`config.mk`:
```
export PLATFORM = ihp-sg13g2
export DESIGN_NAME = puf_challenge_sequencer
export DESIGN_NICKNAME = d
export VERILOG_FILES = /design/src/rtl/puf_challenge_sequencer.sv
export SDC_FILE = /design/constraint.sdc
export NUM_CORES = 1
export LEC_CHECK = 0
export BUFFER_PORTS_ARGS = -buffer_cell sg13g2_buf_4
export CORE_MARGIN = 20
export CORE_UTILIZATION = 40
export CTS_BUF_LIST = sg13g2_buf_4 sg13g2_buf_8 sg13g2_buf_16
export CTS_CLUSTER_DIAMETER = 80
export DETAILED_ROUTE_END_ITERATION = 10
export MAX_ROUTING_LAYER = Metal4
export SYNTH_ARGS = -nofsm -noshare
export SYNTH_HDL_FRONTEND = slang
export SYNTH_SLANG_ARGS = --single-unit
```
`constraint.sdc`:
```
create_clock -name clock -period 1.95 [get_ports clock]
set_input_delay 0.39 -clock clock [delete_from_list [all_inputs] [get_ports clock]]
set_output_delay 0.39 -clock clock [all_outputs]
set_load 0.02 [all_outputs]
```
`src/rtl/puf_challenge_sequencer.sv`:
```
// ----------------------------------------------------------------------------
// puf_challenge_sequencer
//
// Purpose:
//   Runs a serial PUF through NUM_CHALLENGES challenges. It seeds the external
//   8-bit challenge LFSR, presents each LFSR value to the PUF core with a
//   one-cycle trigger, and waits for the response (bounded by TIMEOUT cycles).
//   It then emits a {challenge, response} record on a valid/ready stream and
//   steps the LFSR. Every output is driven from a register.
//
// Parameters:
//   NUM_CHALLENGES  challenges per run (1..256; 256 ends when count wraps to 0)
//   TIMEOUT         maximum WAIT_RESP cycles before a forced record (1..255)
//
// Optional feature (compile-time macro RESP_SIGNATURE_EN):
//   defined   : resp_sig shifts in each accepted out_response; it is cleared
//               on an accepted start and holds after the run ends.
//   undefined : resp_sig is tied to 16'h0000 and no shift register exists.
//
// Ports:
//   clock, reset     rising-edge clock; asynchronous active-high reset
//   start, seed      begin a run (accepted in IDLE only) with the given seed
//   abort            synchronous return to IDLE from any state, beats start
//   lfsr_seed        seed presented to the LFSR (8'h00 replaced by 8'h01)
//   lfsr_load        one-cycle LFSR load pulse
//   lfsr_increment   one-cycle LFSR step pulse
//   lfsr_state       current LFSR value
//   puf_challenge    challenge held stable to the PUF core
//   puf_trigger      one-cycle PUF evaluate pulse
//   puf_ready        PUF response valid (level or pulse)
//   puf_response     PUF response bit
//   out_valid/ready  record stream handshake
//   out_challenge    record challenge
//   out_response     record response bit
//   out_timeout      record was forced by the response timeout
//   busy             run in progress (every state except IDLE and DONE)
//   done             one-cycle pulse at normal run end
//   count            records accepted this run
//   err_timeout      sticky: a timeout happened this run
//   resp_sig         response signature (see optional feature)
// ----------------------------------------------------------------------------
module puf_challenge_sequencer #(
    parameter int NUM_CHALLENGES = 16,
    parameter int TIMEOUT        = 255
) (
    input  logic        clock,
    input  logic        reset,
    input  logic        start,
    input  logic        abort,
    input  logic [7:0]  seed,
    output logic [7:0]  lfsr_seed,
    output logic        lfsr_load,
    output logic        lfsr_increment,
    input  logic [7:0]  lfsr_state,
    output logic [7:0]  puf_challenge,
    output logic        puf_trigger,
    input  logic        puf_ready,
    input  logic        puf_response,
    output logic        out_valid,
    input  logic        out_ready,
    output logic [7:0]  out_challenge,
    output logic        out_response,
    output logic        out_timeout,
    output logic        busy,
    output logic        done,
    output logic [7:0]  count,
    output logic        err_timeout,
    output logic [15:0] resp_sig
);

    typedef enum logic [2:0] {
        S_IDLE,
        S_LOAD,
        S_SETTLE,
        S_TRIGGER,
        S_WAIT_RESP,
        S_EMIT,
        S_STEP,
        S_DONE
    } state_t;

    // Truncation is intended: NUM_CHALLENGES=256 maps to 0, matching the
    // 8-bit count wrapping on the final handshake.
    localparam logic [7:0] LP_LAST_COUNT = 8'(NUM_CHALLENGES);
    localparam logic [7:0] LP_TMO_LAST   = 8'(TIMEOUT - 1);

    state_t     r_state;
    state_t     w_next_state;

    logic [7:0] r_seed,      w_seed;
    logic [7:0] r_puf_chal,  w_puf_chal;
    logic [7:0] r_timer,     w_timer;
    logic [7:0] r_out_chal,  w_out_chal;
    logic       r_out_resp,  w_out_resp;
    logic       r_out_to,    w_out_to;
    logic [7:0] r_count,     w_count;
    logic       r_err_to,    w_err_to;
    logic       r_lfsr_load;
    logic       r_lfsr_inc;
    logic       r_puf_trig;
    logic       r_out_valid;
    logic       r_busy;
    logic       r_done;
    logic       w_handshake;

    // out_valid is high exactly while in EMIT, so the state stands in for it.
    assign w_handshake = (r_state == S_EMIT) && out_ready && !abort;

    // ------------------------------------------------------------------------
    // State register
    // ------------------------------------------------------------------------
    // NOTE: sequential state uses non-blocking assignments so every register
    // samples pre-edge values regardless of block ordering.
    always_ff @(posedge clock or posedge reset) begin
        if (reset) begin
            r_state <= S_IDLE;
        end else begin
            r_state <= w_next_state;
        end
    end

    // ------------------------------------------------------------------------
    // Next-state and next-register-value logic
    // ------------------------------------------------------------------------
    // NOTE: every variable gets a default before the case so no path leaves
    // one unassigned, which would otherwise infer a latch.
    always_comb begin
        w_next_state = r_state;
        w_seed       = r_seed;
        w_puf_chal   = r_puf_chal;
        w_timer      = r_timer;
        w_out_chal   = r_out_chal;
        w_out_resp   = r_out_resp;
        w_out_to     = r_out_to;
        w_count      = r_count;
        w_err_to     = r_err_to;

        if (abort) begin
            // Abort wins over everything, including a start or a handshake
            // in the same cycle; count and err_timeout are left as they are.
            w_next_state = S_IDLE;
        end else begin
            unique case (r_state)
                S_IDLE: begin
                    if (start) begin
                        // The LFSR locks up at zero, so a zero seed is bumped.
                        w_seed       = (seed == 8'h00) ? 8'h01 : seed;
                        w_count      = 8'h00;
                        w_err_to     = 1'b0;
                        w_next_state = S_LOAD;
                    end
                end
                S_LOAD: begin
                    w_next_state = S_SETTLE;
                end
                S_SETTLE: begin
                    // Capture on the edge into TRIGGER so the challenge is
                    // already stable in the cycle the trigger pulse is high.
                    w_puf_chal   = lfsr_state;
                    w_next_state = S_TRIGGER;
                end
                S_TRIGGER: begin
                    w_timer      = 8'h00;
                    w_next_state = S_WAIT_RESP;
                end
                S_WAIT_RESP: begin
                    if (puf_ready) begin
                        // A response in the final timer cycle still counts.
                        w_out_chal   = r_puf_chal;
                        w_out_resp   = puf_response;
                        w_out_to     = 1'b0;
                        w_next_state = S_EMIT;
                    end else if (r_timer == LP_TMO_LAST) begin
                        w_out_chal   = r_puf_chal;
                        w_out_resp   = 1'b0;
                        w_out_to     = 1'b1;
                        w_err_to     = 1'b1;
                        w_next_state = S_EMIT;
                    end else begin
                        w_timer = r_timer + 8'd1;
                    end
                end
                S_EMIT: begin
                    if (out_ready) begin
                        w_count      = r_count + 8'd1;
                        w_next_state = ((r_count + 8'd1) == LP_LAST_COUNT) ? S_DONE : S_STEP;
                    end
                end
                S_STEP: begin
                    w_next_state = S_SETTLE;
                end
                S_DONE: begin
                    w_next_state = S_IDLE;
                end
                default: begin
                    w_next_state = S_IDLE;
                end
            endcase
        end
    end

    // ------------------------------------------------------------------------
    // Registered datapath and outputs. Pulse and status outputs are decoded
    // from the next state so they line up with the state they belong to.
    // ------------------------------------------------------------------------
    always_ff @(posedge clock or posedge reset) begin
        if (reset) begin
            r_seed      <= 8'h00;
            r_puf_chal  <= 8'h00;
            r_timer     <= 8'h00;
            r_out_chal  <= 8'h00;
            r_out_resp  <= 1'b0;
            r_out_to    <= 1'b0;
            r_count     <= 8'h00;
            r_err_to    <= 1'b0;
            r_lfsr_load <= 1'b0;
            r_lfsr_inc  <= 1'b0;
            r_puf_trig  <= 1'b0;
            r_out_valid <= 1'b0;
            r_busy      <= 1'b0;
            r_done      <= 1'b0;
        end else begin
            r_seed      <= w_seed;
            r_puf_chal  <= w_puf_chal;
            r_timer     <= w_timer;
            r_out_chal  <= w_out_chal;
            r_out_resp  <= w_out_resp;
            r_out_to    <= w_out_to;
            r_count     <= w_count;
            r_err_to    <= w_err_to;
            r_lfsr_load <= (w_next_state == S_LOAD);
            r_lfsr_inc  <= (w_next_state == S_STEP);
            r_puf_trig  <= (w_next_state == S_TRIGGER);
            r_out_valid <= (w_next_state == S_EMIT);
            r_busy      <= (w_next_state != S_IDLE) && (w_next_state != S_DONE);
            r_done      <= (w_next_state == S_DONE);
        end
    end

`ifdef RESP_SIGNATURE_EN
    logic [15:0] r_resp_sig;

    always_ff @(posedge clock or posedge reset) begin
        if (reset) begin
            r_resp_sig <= 16'h0000;
        end else if ((r_state == S_IDLE) && start && !abort) begin
            r_resp_sig <= 16'h0000;
        end else if (w_handshake) begin
            r_resp_sig <= {r_resp_sig[14:0], r_out_resp};
        end
    end

    assign resp_sig = r_resp_sig;
`else
    assign resp_sig = 16'h0000;
`endif

    assign lfsr_seed      = r_seed;
    assign lfsr_load      = r_lfsr_load;
    assign lfsr_increment = r_lfsr_inc;
    assign puf_challenge  = r_puf_chal;
    assign puf_trigger    = r_puf_trig;
    assign out_valid      = r_out_valid;
    assign out_challenge  = r_out_chal;
    assign out_response   = r_out_resp;
    assign out_timeout    = r_out_to;
    assign busy           = r_busy;
    assign done           = r_done;
    assign count          = r_count;
    assign err_timeout    = r_err_to;

endmodule

```
== Word level (Yosys, flattened, before mapping) ==
Index checks and enable logic that the tools add are counted.
Word-level totals
  bits in registers: 52
  input port bits: 23
  output and inout bits: 57
  word-level logic and storage cells: 76
Cells by class
  $add $sub $neg: 2
  equal/unequal tests: 20
  multiplexer cells: 23
  bitwise gates (word level): 1
  reductions and logical operators: 15
Operator list (number)
  $mux 8: 7
  $pmux 8 s2: 2
  $eq 3x3->1 const B: 7
  $pmux 3 s7: 1
  $add 8x1->8 const B: 2
  $mux 3: 5
  $ne 2x2->1 const B: 5
  $eq 3x2->1 const B: 3
  $eq 8x5->1 const B: 1
  $eq 8x8->1 const B: 1
  $logic_not 8->1: 1
  $reduce_and 4->1: 2
  $reduce_bool 2->1: 4
  $mux 1: 7
  $eq 3x1->1 const B: 2
  $reduce_and 3->1: 2
  $reduce_and 5->1: 1
  $logic_not 3->1: 1
  $ne 3x3->1 const B: 1
  $reduce_bool 3->1: 1
  $pmux 1 s2: 1
  $reduce_and 2->1: 1
  $reduce_or 2->1: 1
  $logic_and 1x1->1: 1
  $not 1->1: 1

== Longest topological paths before layout ==
Gate-level depths: netlist of run 1.
  depth in word-level cells: 8
  mapped depth: 7
  gate-level depth less buffers: 5

== Least setup slack after synthesis of run 1 ==
No wires, ideal clock.
  path kind: input port to flip-flop
  start point: input abort
  end point: register r_timer[6]
  setup time: 118 ps
  data arrival time: 1032 ps
  required time: 1832 ps
  path slack: 799 ps
  stages: 5
  path buffers: 0
  path through: nand2b_1 a21oi_1 and2_1 nand4_1 mux2_1
Between the ends
  cells in the longest elaborated chain, start to end: 2
Ends and longest elaborated chain
  start, declared: line 49  | input logic abort,
  $not 1->1 (no source line)
  $reduce_and 4->1 (no source line)
  end signal, assigned: line 225  | r_timer <= w_timer;
  end, declared: line 92  | logic [7:0] r_timer, w_timer;
No other way between the ends.
A chain may end at the register's enable or synchronous reset.

== Final worst setup path of run 1 ==
  start point: register r_state[1]
  end point: register r_count[3], in the netlist count[3]
Between the ends
  cells in the longest elaborated chain, start to end: 3
  elaborated cells between the ends (all ways): 7
  classes of those cells: 3 x eq/ne; 1 x mux; 3 x reduce/logical
Ends and longest elaborated chain
  start, declared: line 87  | state_t r_state;
  start signal, assigned: line 118  | r_state <= w_next_state;
  $eq 3x3->1 or $logic_not 3->1 (tied branches): line 143  | unique case (r_state)
  $ne 2x2->1 (no source line) or $reduce_bool 2->1 (tied branches)
  $reduce_and 4->1 (no source line)
  end signal, assigned: line 229  | r_count <= w_count;
  end, declared: line 96  | logic [7:0] r_count, w_count;
Parallel ways exist; a longest one is shown, timed or not.

==> impl_metrics.py, run 1 <==
metrics = {
    "timing": {
        "fin_crit_ns": 1.36,
        "setup_viol": 0,
        "slew_violations": 0,
        "slew_headroom_pct": 85.5,
        "fin_skew_ns": 0.00310,
        "tightest_slew_ns": 0.364,
        "finalCritPeriodShare_pct": 69.8,
        "finalHoldViolCount": 0,
        "fin_setup_tns_ns": 0,
        "max_freq_mhz": 735,
        "rsz0062_at_grt": "false",
        "whs_ns": 0.288,
        "drv_fanout": 0,
    },
    "cts": {
        "ctsResizeCount": 0,
        "postCtsSetupBuffers": 0,
        "clkLatencyLatePin_ns": 0.23,
        "cts_tree": "done",
        "numCtsBuffers": 9,
        "cts_hold_buf": 0,
        "clockBufferDepth": 2,
        "cts_root_buffer": "buf_4",
        "clkSlewWorstSetupHoldPaths_ns": 0.05,
        "cts.sinks": 52,
        "cts_max_level": 3,
    },
    "finish": {
        "n_antenna_cell": 0,
        "layout.nets": 341,
        "utilization_pct": 51.8,
        "drive_gt1_share_pct": 23.4,
        "syn_to_final_growth_pct": 25.1,
        "finalNonFillerCells": 320,
    },
    "setup_path": {
        "worst-path-stages": 7,
        "crit_path_start": "r_state[1]$_DFF_PP0_",
        "crit_buf_inv": 2,
        "reg2reg_from": "r_state[1]$_DFF_PP0_",
        "crit_path_end": "count[3]$_DFFE_PP0P_",
        "crit_path_start_kind": "flop",
        "reg2reg_depth": 7,
        "critical_path_class": "flop to flop",
        "r2r_end": "count[3]$_DFFE_PP0P_",
        "rrSetupSlack_ns": 0.59,
        "cpPeakStageDelay_ns": 0.22,
        "crit_required_ns": 2.07,
        "crit_family": "simple AND/OR/NAND/NOR gates",
        "worst_path_most_repeated_cell": "buf_1",
        "critPathArrivalTime_ns": 1.48,
        "crit_slowest_cell": "or3_1",
        "path_max_fanout": 8,
        "endpoint_kind": "flop",
        "worstPathCellList": "buf_1 > nand2b_2 > or3_1 > and2_1 > buf_1 > nor4_2 > nand2b_1",
    },
    "run_status": {
        "status": "completed",
    },
    "min_path": {
        "hp-class": "flop to flop",
    },
    "yosys": {
        "synth_seq_area_share_pct": 57.4,
        "synthCells": 233,
        "synthMuxAreaShare_pct": 10.2,
        "syn-cell-area_um2": 4440,
        "yosysTopAreaCellShare_pct": 57.4,
        "yosys_warnings": 1,
        "synth_common_cells": "dfrbpq_1, mux2_1, o21ai_1",
        "ys_ff_latch": 52,
        "synthXorXnorAreaFrac_pct": 0.981,
        "yosys.area_share.simple_pct": 17.1,
        "synth_compound_area_share_pct": 8.83,
        "syn_avg_cell_area_um2": 19.1,
        "ys_top_cells_by_area": "dfrbpq_1, mux2_1, o21ai_1",
        "yosysTopAreaCell": "dfrbpq_1",
        "synth_top_flop_cell": "dfrbpq_1",
        "yosysMostFrequentCell": "dfrbpq_1",
        "ys_types": 28,
        "synth_comb_area_leader": "simple AND/OR/NAND/NOR gates",
    },
    "route": {
        "routed_wl_um": 8140,
        "drt-initial-drc-count": 70,
        "wl_metal3_um": 3860,
        "wl_metal4_um": 19,
        "wl_per_cell_um": 25.4,
        "wirelength_metal2_um": 4250,
        "dr.pass1.iters": 4,
        "drcViolationCount": 0,
        "antenna_left": 0,
        "vias": 1846,
        "drt-vias-per-instance": 5.77,
    },
    "power": {
        "p_leak_uw": 0.356,
        "p_per_area_nw_per_um2": 476,
        "finalPower_uw": 2640,
        "ir_worst_vdd_v": 0.00356,
    },
    "die": {
        "num_io_pins": 80,
        "die_area_um2": 21100,
        "floorplan.initialDensity_pct": 41.4,
        "tap-cell-count": 0,
        "die_y_um": 145,
        "chipWidth_um": 145,
        "core_um2": 10700,
        "rows": 27,
    },
    "place": {
        "gp_congestion": 0.664,
        "dp_cells": 307,
        "dp_hpwl_um": 6520,
        "io_buffers": 63,
    },
    "global_routing": {
        "antenna_found_initial": 0,
        "grt_pass1_vias": 1983,
        "track_usage_pct": 7.48,
        "grt_pass1_wl_um": 12800,
        "overflow": 0,
        "grt_max_degree": 9,
    },
    "flow_run": {
        "maxCapViolations": 0,
    },
}
where the power goes:
| part | total (uW) | internal (uW) | switching (uW) |
|---|---|---|---|
| registers | 1760 | 1680 | 80.1 |
| logic | 487 | 262 | 225 |
| clock network | 399 | 176 | 222 |
| total | 2640 | 2110 | 527 |
flip-flops by register name (all words and copies together), names as in the netlist:
| signal | count |
|---|---|
| count | 8 |
| out_valid | 1 |
| lfsr_seed | 8 |
| done | 1 |
| puf_trigger | 1 |
| puf_challenge | 8 |
| r_timer | 8 |
| busy | 1 |
| lfsr_load | 1 |
| lfsr_increment | 1 |
| err_timeout | 1 |
| r_state | 3 |
| out_response | 1 |
| out_timeout | 1 |
| out_challenge | 8 |
tightest hold or removal path, stage by stage (launching register included):
cell and delay [ns]:
dfrbpq_1 0.19, nand2_1 0.03, nand2_1 0.04
final cells by class:
type,count,area [um^2]
clock buffers,9,131
clock inverters,4,21.8
fillers,605,5180
inverters,5,27.2
multi-input cells,151,1650
flip-flops and latches,52,2550
tie cells,16,116
repair buffers,83,1060
routing by layer:
layer	vias up	share of wire (%)	track usage (%)
Metal2	845	52	12.9
Metal1	989	-	-
Metal5	-	0	-
Metal4	0	0.23	0
Metal3	12	47	9.05
worst min-delay path by stage:
| stage | depth (start not counted) | startpoint | endpoint |
|---|---|---|---|
| floorplan | 2 | r_timer[7]$_DFFE_PP0P_ | r_timer[7]$_DFFE_PP0P_ |
| global placement | 2 | out_response$_DFFE_PP0P_ | out_response$_DFFE_PP0P_ |
| detailed placement | 2 | out_response$_DFFE_PP0P_ | out_response$_DFFE_PP0P_ |
| CTS | 2 | out_response$_DFFE_PP0P_ | out_response$_DFFE_PP0P_ |
| global route | 2 | abort | r_state[0]$_DFF_PP0_ |
| finish | 2 | out_response$_DFFE_PP0P_ | out_response$_DFFE_PP0P_ |
cells by family (layout without fill, tap and decap cells):
family / after synthesis / after routing
XOR/XNOR: 3 / 3
buffers and inverters: 29 / 101
other: 1 / 16
AND/OR/NAND/NOR: 81 / 81
flip-flops: 52 / 52
AO/OA/AOI/OAI: 42 / 42
multiplexers: 25 / 25
stage by stage:
step | area (um^2) | setup slack, ns
2_1_floorplan | 4550 | 0.442
3_3_place_gp | 5400 | 0.487
3_5_place_dp | 5400 | 0.459
4_1_cts | 5550 | 0.600
5_1_grt | 5550 | 0.505
6_report | 5550 | 0.590
layout by cell type, fill, tap and decap left out, types with 9 or more instances in the layout:
cell type / count
a21oi_1: 16
buf_1: 20
buf_4: 72
dfrbpq_1: 52
inv_1: 9
mux2_1: 25
nand2_1: 15
nand3_1: 9
nor2_1: 13
o21ai_1: 23
tielo: 16
Power figures use the tool's default switching activity.
==> run 2, diff against run 1 <==
--- a/config.mk
+++ b/config.mk
@@ -12,6 +12,7 @@
 export CTS_CLUSTER_DIAMETER = 80
 export DETAILED_ROUTE_END_ITERATION = 10
 export MAX_ROUTING_LAYER = Metal4
+export PLACE_DENSITY = 0.68
 export SYNTH_ARGS = -nofsm -noshare
 export SYNTH_HDL_FRONTEND = slang
 export SYNTH_SLANG_ARGS = --single-unit
==> constraint.sdc (replaced) <==
create_clock -name clock -period 1.2 [get_ports clock]
set_input_delay 0.24 -clock clock [delete_from_list [all_inputs] [get_ports clock]]
set_output_delay 0.24 -clock clock [all_outputs]
set_load 0.02 [all_outputs]
==> run 2 against run 1 <==
  * Sequential share of layout area is 1.0 points lower
  * Total power is 63% higher
  * Global-route usage is 0.41 points higher
  * Critical path type unchanged
  * Largest power group unchanged
  * Highest routed layer unchanged
==> impl_metrics.py, run 2 (synthesis results as in run 1) <==
metrics = {
    "power": {
        "p_leak_uw": 0.353,
        "p_per_area_nw_per_um2": 759,
        "ir_worst_vdd_v": 0.00746,
    },
    "route": {
        "vias": 1893,
        "drt-vias-per-instance": 5.67,
        "wl_per_cell_um": 25.5,
        "drcViolationCount": 0,
        "routed_wl_um": 8510,
        "dr.pass1.iters": 4,
        "antenna_left": 0,
        "drt-initial-drc-count": 65,
    },
    "min_path": {
        "holdPathStages": 2,
        "min_from": "abort",
        "hp-class": "primary input to flop",
        "min_to": "r_state[0]$_DFF_PP0_",
    },
    "cts": {
        "cts_max_level": 3,
        "cts_tree": "done",
        "cts_root_buffer": "buf_4",
        "cts.sinks": 52,
        "clockBufferDepth": 2,
        "cts_hold_buf": 0,
        "clkLatencyLatePin_ns": 0.24,
        "clkSlewWorstSetupHoldPaths_ns": 0.05,
        "numCtsBuffers": 9,
    },
    "setup_path": {
        "critPathArrivalTime_ns": 1.25,
        "cpPeakStageDelay_ns": 0.22,
        "crit_required_ns": 1.32,
        "reg2reg_from": "r_timer[1]$_DFFE_PP0P_",
        "crit_buf_inv": 1,
        "critical_path_class": "flop to flop",
        "endpoint_kind": "flop",
        "reg2reg_depth": 5,
        "crit_slowest_cell": "dfrbpq_1",
        "path_max_fanout": 8,
        "r2r_end": "out_challenge[4]$_DFFE_PP0P_",
        "rrSetupSlack_ns": 0.07,
        "crit_path_start_kind": "flop",
        "worst_path_most_repeated_cell": "and3_1",
        "crit_family": "simple AND/OR/NAND/NOR gates",
        "worstPathCellList": "and3_1 > and3_1 > o21ai_1 > buf_2 > mux2_1",
    },
    "place": {
        "io_buffers": 63,
        "gp_congestion": 0.657,
        "dp_cells": 319,
        "dp_hpwl_um": 6810,
    },
    "die": {
        "floorplan.initialDensity_pct": 41.4,
        "chipWidth_um": 145,
        "die_area_um2": 21100,
        "tap-cell-count": 0,
        "num_io_pins": 80,
        "rows": 27,
        "core_um2": 10700,
        "die_y_um": 145,
    },
    "timing": {
        "slew_headroom_pct": 91.0,
        "slew_violations": 0,
        "fin_skew_ns": 0.00441,
        "finalHoldViolCount": 0,
        "fin_setup_tns_ns": 0,
        "fin_crit_ns": 1.13,
        "finalCritPeriodShare_pct": 94.0,
        "drv_fanout": 0,
        "setup_viol": 0,
        "rsz0062_at_grt": "false",
        "tightest_slew_ns": 0.226,
        "max_freq_mhz": 886,
    },
    "finish": {
        "n_antenna_cell": 0,
        "utilization_pct": 53.0,
        "finalNonFillerCells": 334,
        "mostFrequentLayoutCells": "buf_4, dfrbpq_1, mux2_1, buf_1, o21ai_1",
        "drive_gt1_share_pct": 26.6,
        "syn_to_final_growth_pct": 28.1,
        "layout_commonest_cell": "buf_4",
        "layout.nets": 355,
    },
    "global_routing": {
        "track_usage_pct": 7.88,
        "grt_pass1_vias": 1972,
        "antenna_found_initial": 0,
        "grt_pass1_wl_um": 13400,
        "grt_max_degree": 9,
        "overflow": 0,
    },
    "run_status": {
        "status": "completed",
    },
    "flow_run": {
        "maxCapViolations": 0,
    },
}
==> run 2: cell count changes in the layout (fill, tap and decap cells not counted), sizes merged <==
cell | previous run | this run
buf | 92 | 106
==> run 2: power by group <==
group / total [uW] / internal, uW / switching, uW
combinational: 809 / 438 / 371
clock: 650 / 286 / 364
sequential: 2860 / 2720 / 135
==> run 2: layout make-up <==
cell class | count | area (um^2)
clock inverter | 4 | 21.8
multi-input combinational | 151 | 1660
tie | 16 | 116
fill | 591 | 5040
inverter | 5 | 29.0
timing repair buffer | 97 | 1180
sequential | 52 | 2550
clock buffer | 9 | 131
==> run 2: worst reg2reg max path, delay by kind of cell, from the launching register on <==
kind,cells,stage delay (ns)
flops,1,0.22
mux,1,0.15
simple gates,2,0.39
buf+inv,1,0.16
compound gates,1,0.10
==> run 2: what timing repair did <==
| item | 4_1_cts | 5_1_grt |
|---|---|---|
| endpoints found under the setup margin | 0 | 13 |
| resized for setup | 0 | 5 |
| setup buffers | 0 | 2 |
==> run 2: worst max-delay path by stage <==
stage	startpoint	cells after the start	end	slack (ns)
after detailed placement	r_state[0]$_DFF_PP0_	5	r_timer[4]$_DFFE_PP0P_	0.04
final	r_timer[1]$_DFFE_PP0P_	5	out_challenge[4]$_DFFE_PP0P_	0.07
after global placement	r_state[0]$_DFF_PP0_	5	r_timer[4]$_DFFE_PP0P_	0.07
after CTS	r_state[0]$_DFF_PP0_	5	r_timer[1]$_DFFE_PP0P_	0.02
after floorplan	r_state[1]$_DFF_PP0_	7	count[3]$_DFFE_PP0P_	0.12
after global routing	r_state[2]$_DFF_PP0_	5	lfsr_seed[7]$_DFFE_PP0P_	0.02
==> run 2: through the flow <==
stage               setup WS (ns)  area (um^2)  total power [uW]  hold slack (ns)
floorplan                   0.124         4550              3270            0.289
global placement           0.0706         5510              3700            0.274
detailed placement         0.0366         5510              3710            0.280
CTS                        0.0200         5660              4350            0.141
global route               0.0152         5690              4490            0.141
finish                     0.0719         5690              4320            0.149
==> run 2: layer usage <==
metal / global-route usage, % / wire [um]
Metal2: 14.0 / 4400
Metal3: 9.19 / 4000
Metal4: 0 / 112
Metal5: - / 0
==> run 3, diff against run 2 <==
--- a/config.mk
+++ b/config.mk
@@ -7,12 +7,12 @@
 export LEC_CHECK = 0
 export BUFFER_PORTS_ARGS = -buffer_cell sg13g2_buf_4
 export CORE_MARGIN = 20
-export CORE_UTILIZATION = 40
+export CORE_UTILIZATION = 47
 export CTS_BUF_LIST = sg13g2_buf_4 sg13g2_buf_8 sg13g2_buf_16
 export CTS_CLUSTER_DIAMETER = 80
 export DETAILED_ROUTE_END_ITERATION = 10
 export MAX_ROUTING_LAYER = Metal4
-export PLACE_DENSITY = 0.68
+export PLACE_DENSITY = 0.78
 export SYNTH_ARGS = -nofsm -noshare
 export SYNTH_HDL_FRONTEND = slang
 export SYNTH_SLANG_ARGS = --single-unit
==> run 3 against run 2 <==
  * Via count increased by 1.4%
  * Hold slack improved by 0.011 ns
  * Sequential share of layout area decreased by 0.16 points
  * Clock skew increased by 0.0029 ns
  * Critical path depth unchanged
  * Fmax decreased by 0.13%
  * Combinational power increased by 1%
  * Final cell count unchanged
  * Routed wire length about the same
  * Count of clock-buffer cells in the layout unchanged
  * Utilization increased by 9.2 points
  * Highest routed layer unchanged
==> impl_metrics.py, run 3 (synthesis results as in run 1) <==
metrics = {
    "setup_path": {
        "reg2reg_depth": 5,
        "endpoint_kind": "flop",
        "crit_path_start": "r_state[1]$_DFF_PP0_",
        "r2r_end": "r_timer[6]$_DFFE_PP0P_",
        "crit_required_ns": 1.32,
        "reg2reg_from": "r_state[1]$_DFF_PP0_",
        "crit_path_start_kind": "flop",
        "critPathArrivalTime_ns": 1.25,
        "path_max_fanout": 8,
        "critical_path_class": "flop to flop",
        "rrSetupSlack_ns": 0.07,
    },
    "cts": {
        "cts_root_buffer": "buf_4",
        "clkLatencyLatePin_ns": 0.24,
        "cts_hold_buf": 0,
        "cts_max_level": 3,
        "cts.sinks": 52,
        "numCtsBuffers": 9,
        "cts_tree": "done",
        "clockBufferDepth": 2,
        "clkSlewWorstSetupHoldPaths_ns": 0.05,
    },
    "power": {
        "ir_worst_vdd_v": 0.00698,
        "p_sw_uw": 882,
        "p_per_area_nw_per_um2": 759,
        "p_leak_uw": 0.257,
        "p_int_uw": 3450,
        "clkPwrFrac_pct": 15.1,
        "pwr-share-comb_pct": 18.9,
        "finalPower_uw": 4330,
        "switching_share_pct": 20.4,
        "power_frac_seq_pct": 66.0,
    },
    "route": {
        "drt-vias-per-instance": 5.75,
        "wirelength_metal2_um": 4280,
        "dr.pass1.iters": 4,
        "drcViolationCount": 0,
        "wl_metal4_um": 165,
        "vias": 1920,
        "wl_metal3_um": 4080,
        "antenna_left": 0,
        "wl_per_cell_um": 25.5,
        "routed_wl_um": 8520,
        "drt-initial-drc-count": 78,
    },
    "global_routing": {
        "grt_pass1_wl_um": 13400,
        "busiest_layer": "Metal2",
        "track_usage_pct": 8.92,
        "grt_pass1_vias": 1989,
        "grt_max_degree": 9,
        "grt_use_metal3_pct": 10.6,
        "overflow": 0,
        "gr-usage-metal2_pct": 15.6,
        "use_metal4_pct": 0,
        "antenna_found_initial": 0,
    },
    "die": {
        "die_y_um": 137,
        "die_area_um2": 18800,
        "rows": 25,
        "tap-cell-count": 0,
        "floorplan.initialDensity_pct": 48.5,
        "num_io_pins": 80,
        "chipWidth_um": 137,
        "core_um2": 9160,
    },
    "min_path": {
        "hp-class": "primary input to flop",
        "min_to": "r_state[1]$_DFF_PP0_",
        "min_from": "abort",
        "holdPathStages": 2,
    },
    "timing": {
        "finalCritPeriodShare_pct": 94.1,
        "tightest_slew_ns": 0.200,
        "slew_violations": 0,
        "slew_headroom_pct": 92.0,
        "fin_crit_ns": 1.13,
        "whs_ns": 0.160,
        "setup_viol": 0,
        "fin_skew_ns": 0.00732,
        "drv_fanout": 0,
        "max_freq_mhz": 885,
        "finalHoldViolCount": 0,
    },
    "finish": {
        "layout.nets": 355,
        "drive_gt1_share_pct": 26.6,
        "nFillCells": 457,
        "syn_to_final_growth_pct": 28.5,
        "layout_commonest_cell": "buf_4",
        "mostFrequentLayoutCells": "buf_4, dfrbpq_1, mux2_1, buf_1, o21ai_1",
        "n_antenna_cell": 0,
    },
    "place": {
        "io_buffers": 63,
        "dp_hpwl_um": 6980,
        "gp_congestion": 0.709,
    },
    "run_status": {
        "status": "completed",
    },
    "flow_run": {
        "maxCapViolations": 0,
    },
}
[run 3: power groups by stage]
stage,Sequential (uW),Combinational (uW),Clock (uW)
global route,2880,875,731
detailed placement,2890,818,0
floorplan,3000,271,0
CTS,2860,823,670
finish,2860,820,653
global placement,2880,809,0
[run 3: how the worst max path moves through the flow]
| stage | to | depth (start not counted) |
|---|---|---|
| global route | r_timer[2]$_DFFE_PP0P_ | 6 |
| detailed placement | lfsr_seed[2]$_DFFE_PP0P_ | 6 |
| floorplan | count[3]$_DFFE_PP0P_ | 7 |
| CTS | count[7]$_DFFE_PP0P_ | 6 |
| finish | r_timer[6]$_DFFE_PP0P_ | 5 |
| global placement | lfsr_seed[5]$_DFFE_PP0P_ | 6 |
[run 3: metal layers]
layer	vias to the layer above	part of all wire, %
Metal1	1029	-
Metal2	855	50
Metal3	36	48
Metal4	0	1.9
Metal5	-	0
[run 3: layout make-up]
type | count | area, um^2 | area share (%)
Sequential cell | 52 | 2550 | 44.7
Clock buffer | 9 | 131 | 2.29
Clock inverter | 4 | 21.8 | 0.382
Multi-Input combinational cell | 151 | 1670 | 29.2
Timing Repair Buffer | 97 | 1190 | 20.9
Tie cell | 16 | 116 | 2.04
Inverter | 5 | 29.0 | 0.509
[run 3: through the flow]
| step | TNS [ns] | setup WS, ns | utilization, % | cell area (um^2) | instances |
|---|---|---|---|---|---|
| 3_3_place_gp | 0 | 0.0530 | 60.3 | 5520 | 320 |
| 5_1_grt | -0.00227 | -0.00227 | 62.3 | 5700 | 334 |
| 6_report | 0 | 0.0705 | 62.3 | 5700 | 334 |
| 4_1_cts | 0 | 0.0579 | 62.0 | 5680 | 333 |
| 2_1_floorplan | 0 | 0.124 | - | 4550 | 248 |
| 3_5_place_dp | 0 | 0.0356 | 60.3 | 5520 | 320 |
[run 3: critical path, stage by stage (launching register included)]
cell and delay [ns]:
dfrbpq_1 0.25, nand2b_2 0.19, nor2_2 0.12, a21o_1 0.16, nand4_1 0.13, mux2_1 0.16
[run 3: what timing repair did]
action / 4_1_cts / 5_1_grt
endpoints found under the setup margin: 0 / 14
setup buffers: 0 / 1
gates resized for setup: 0 / 5
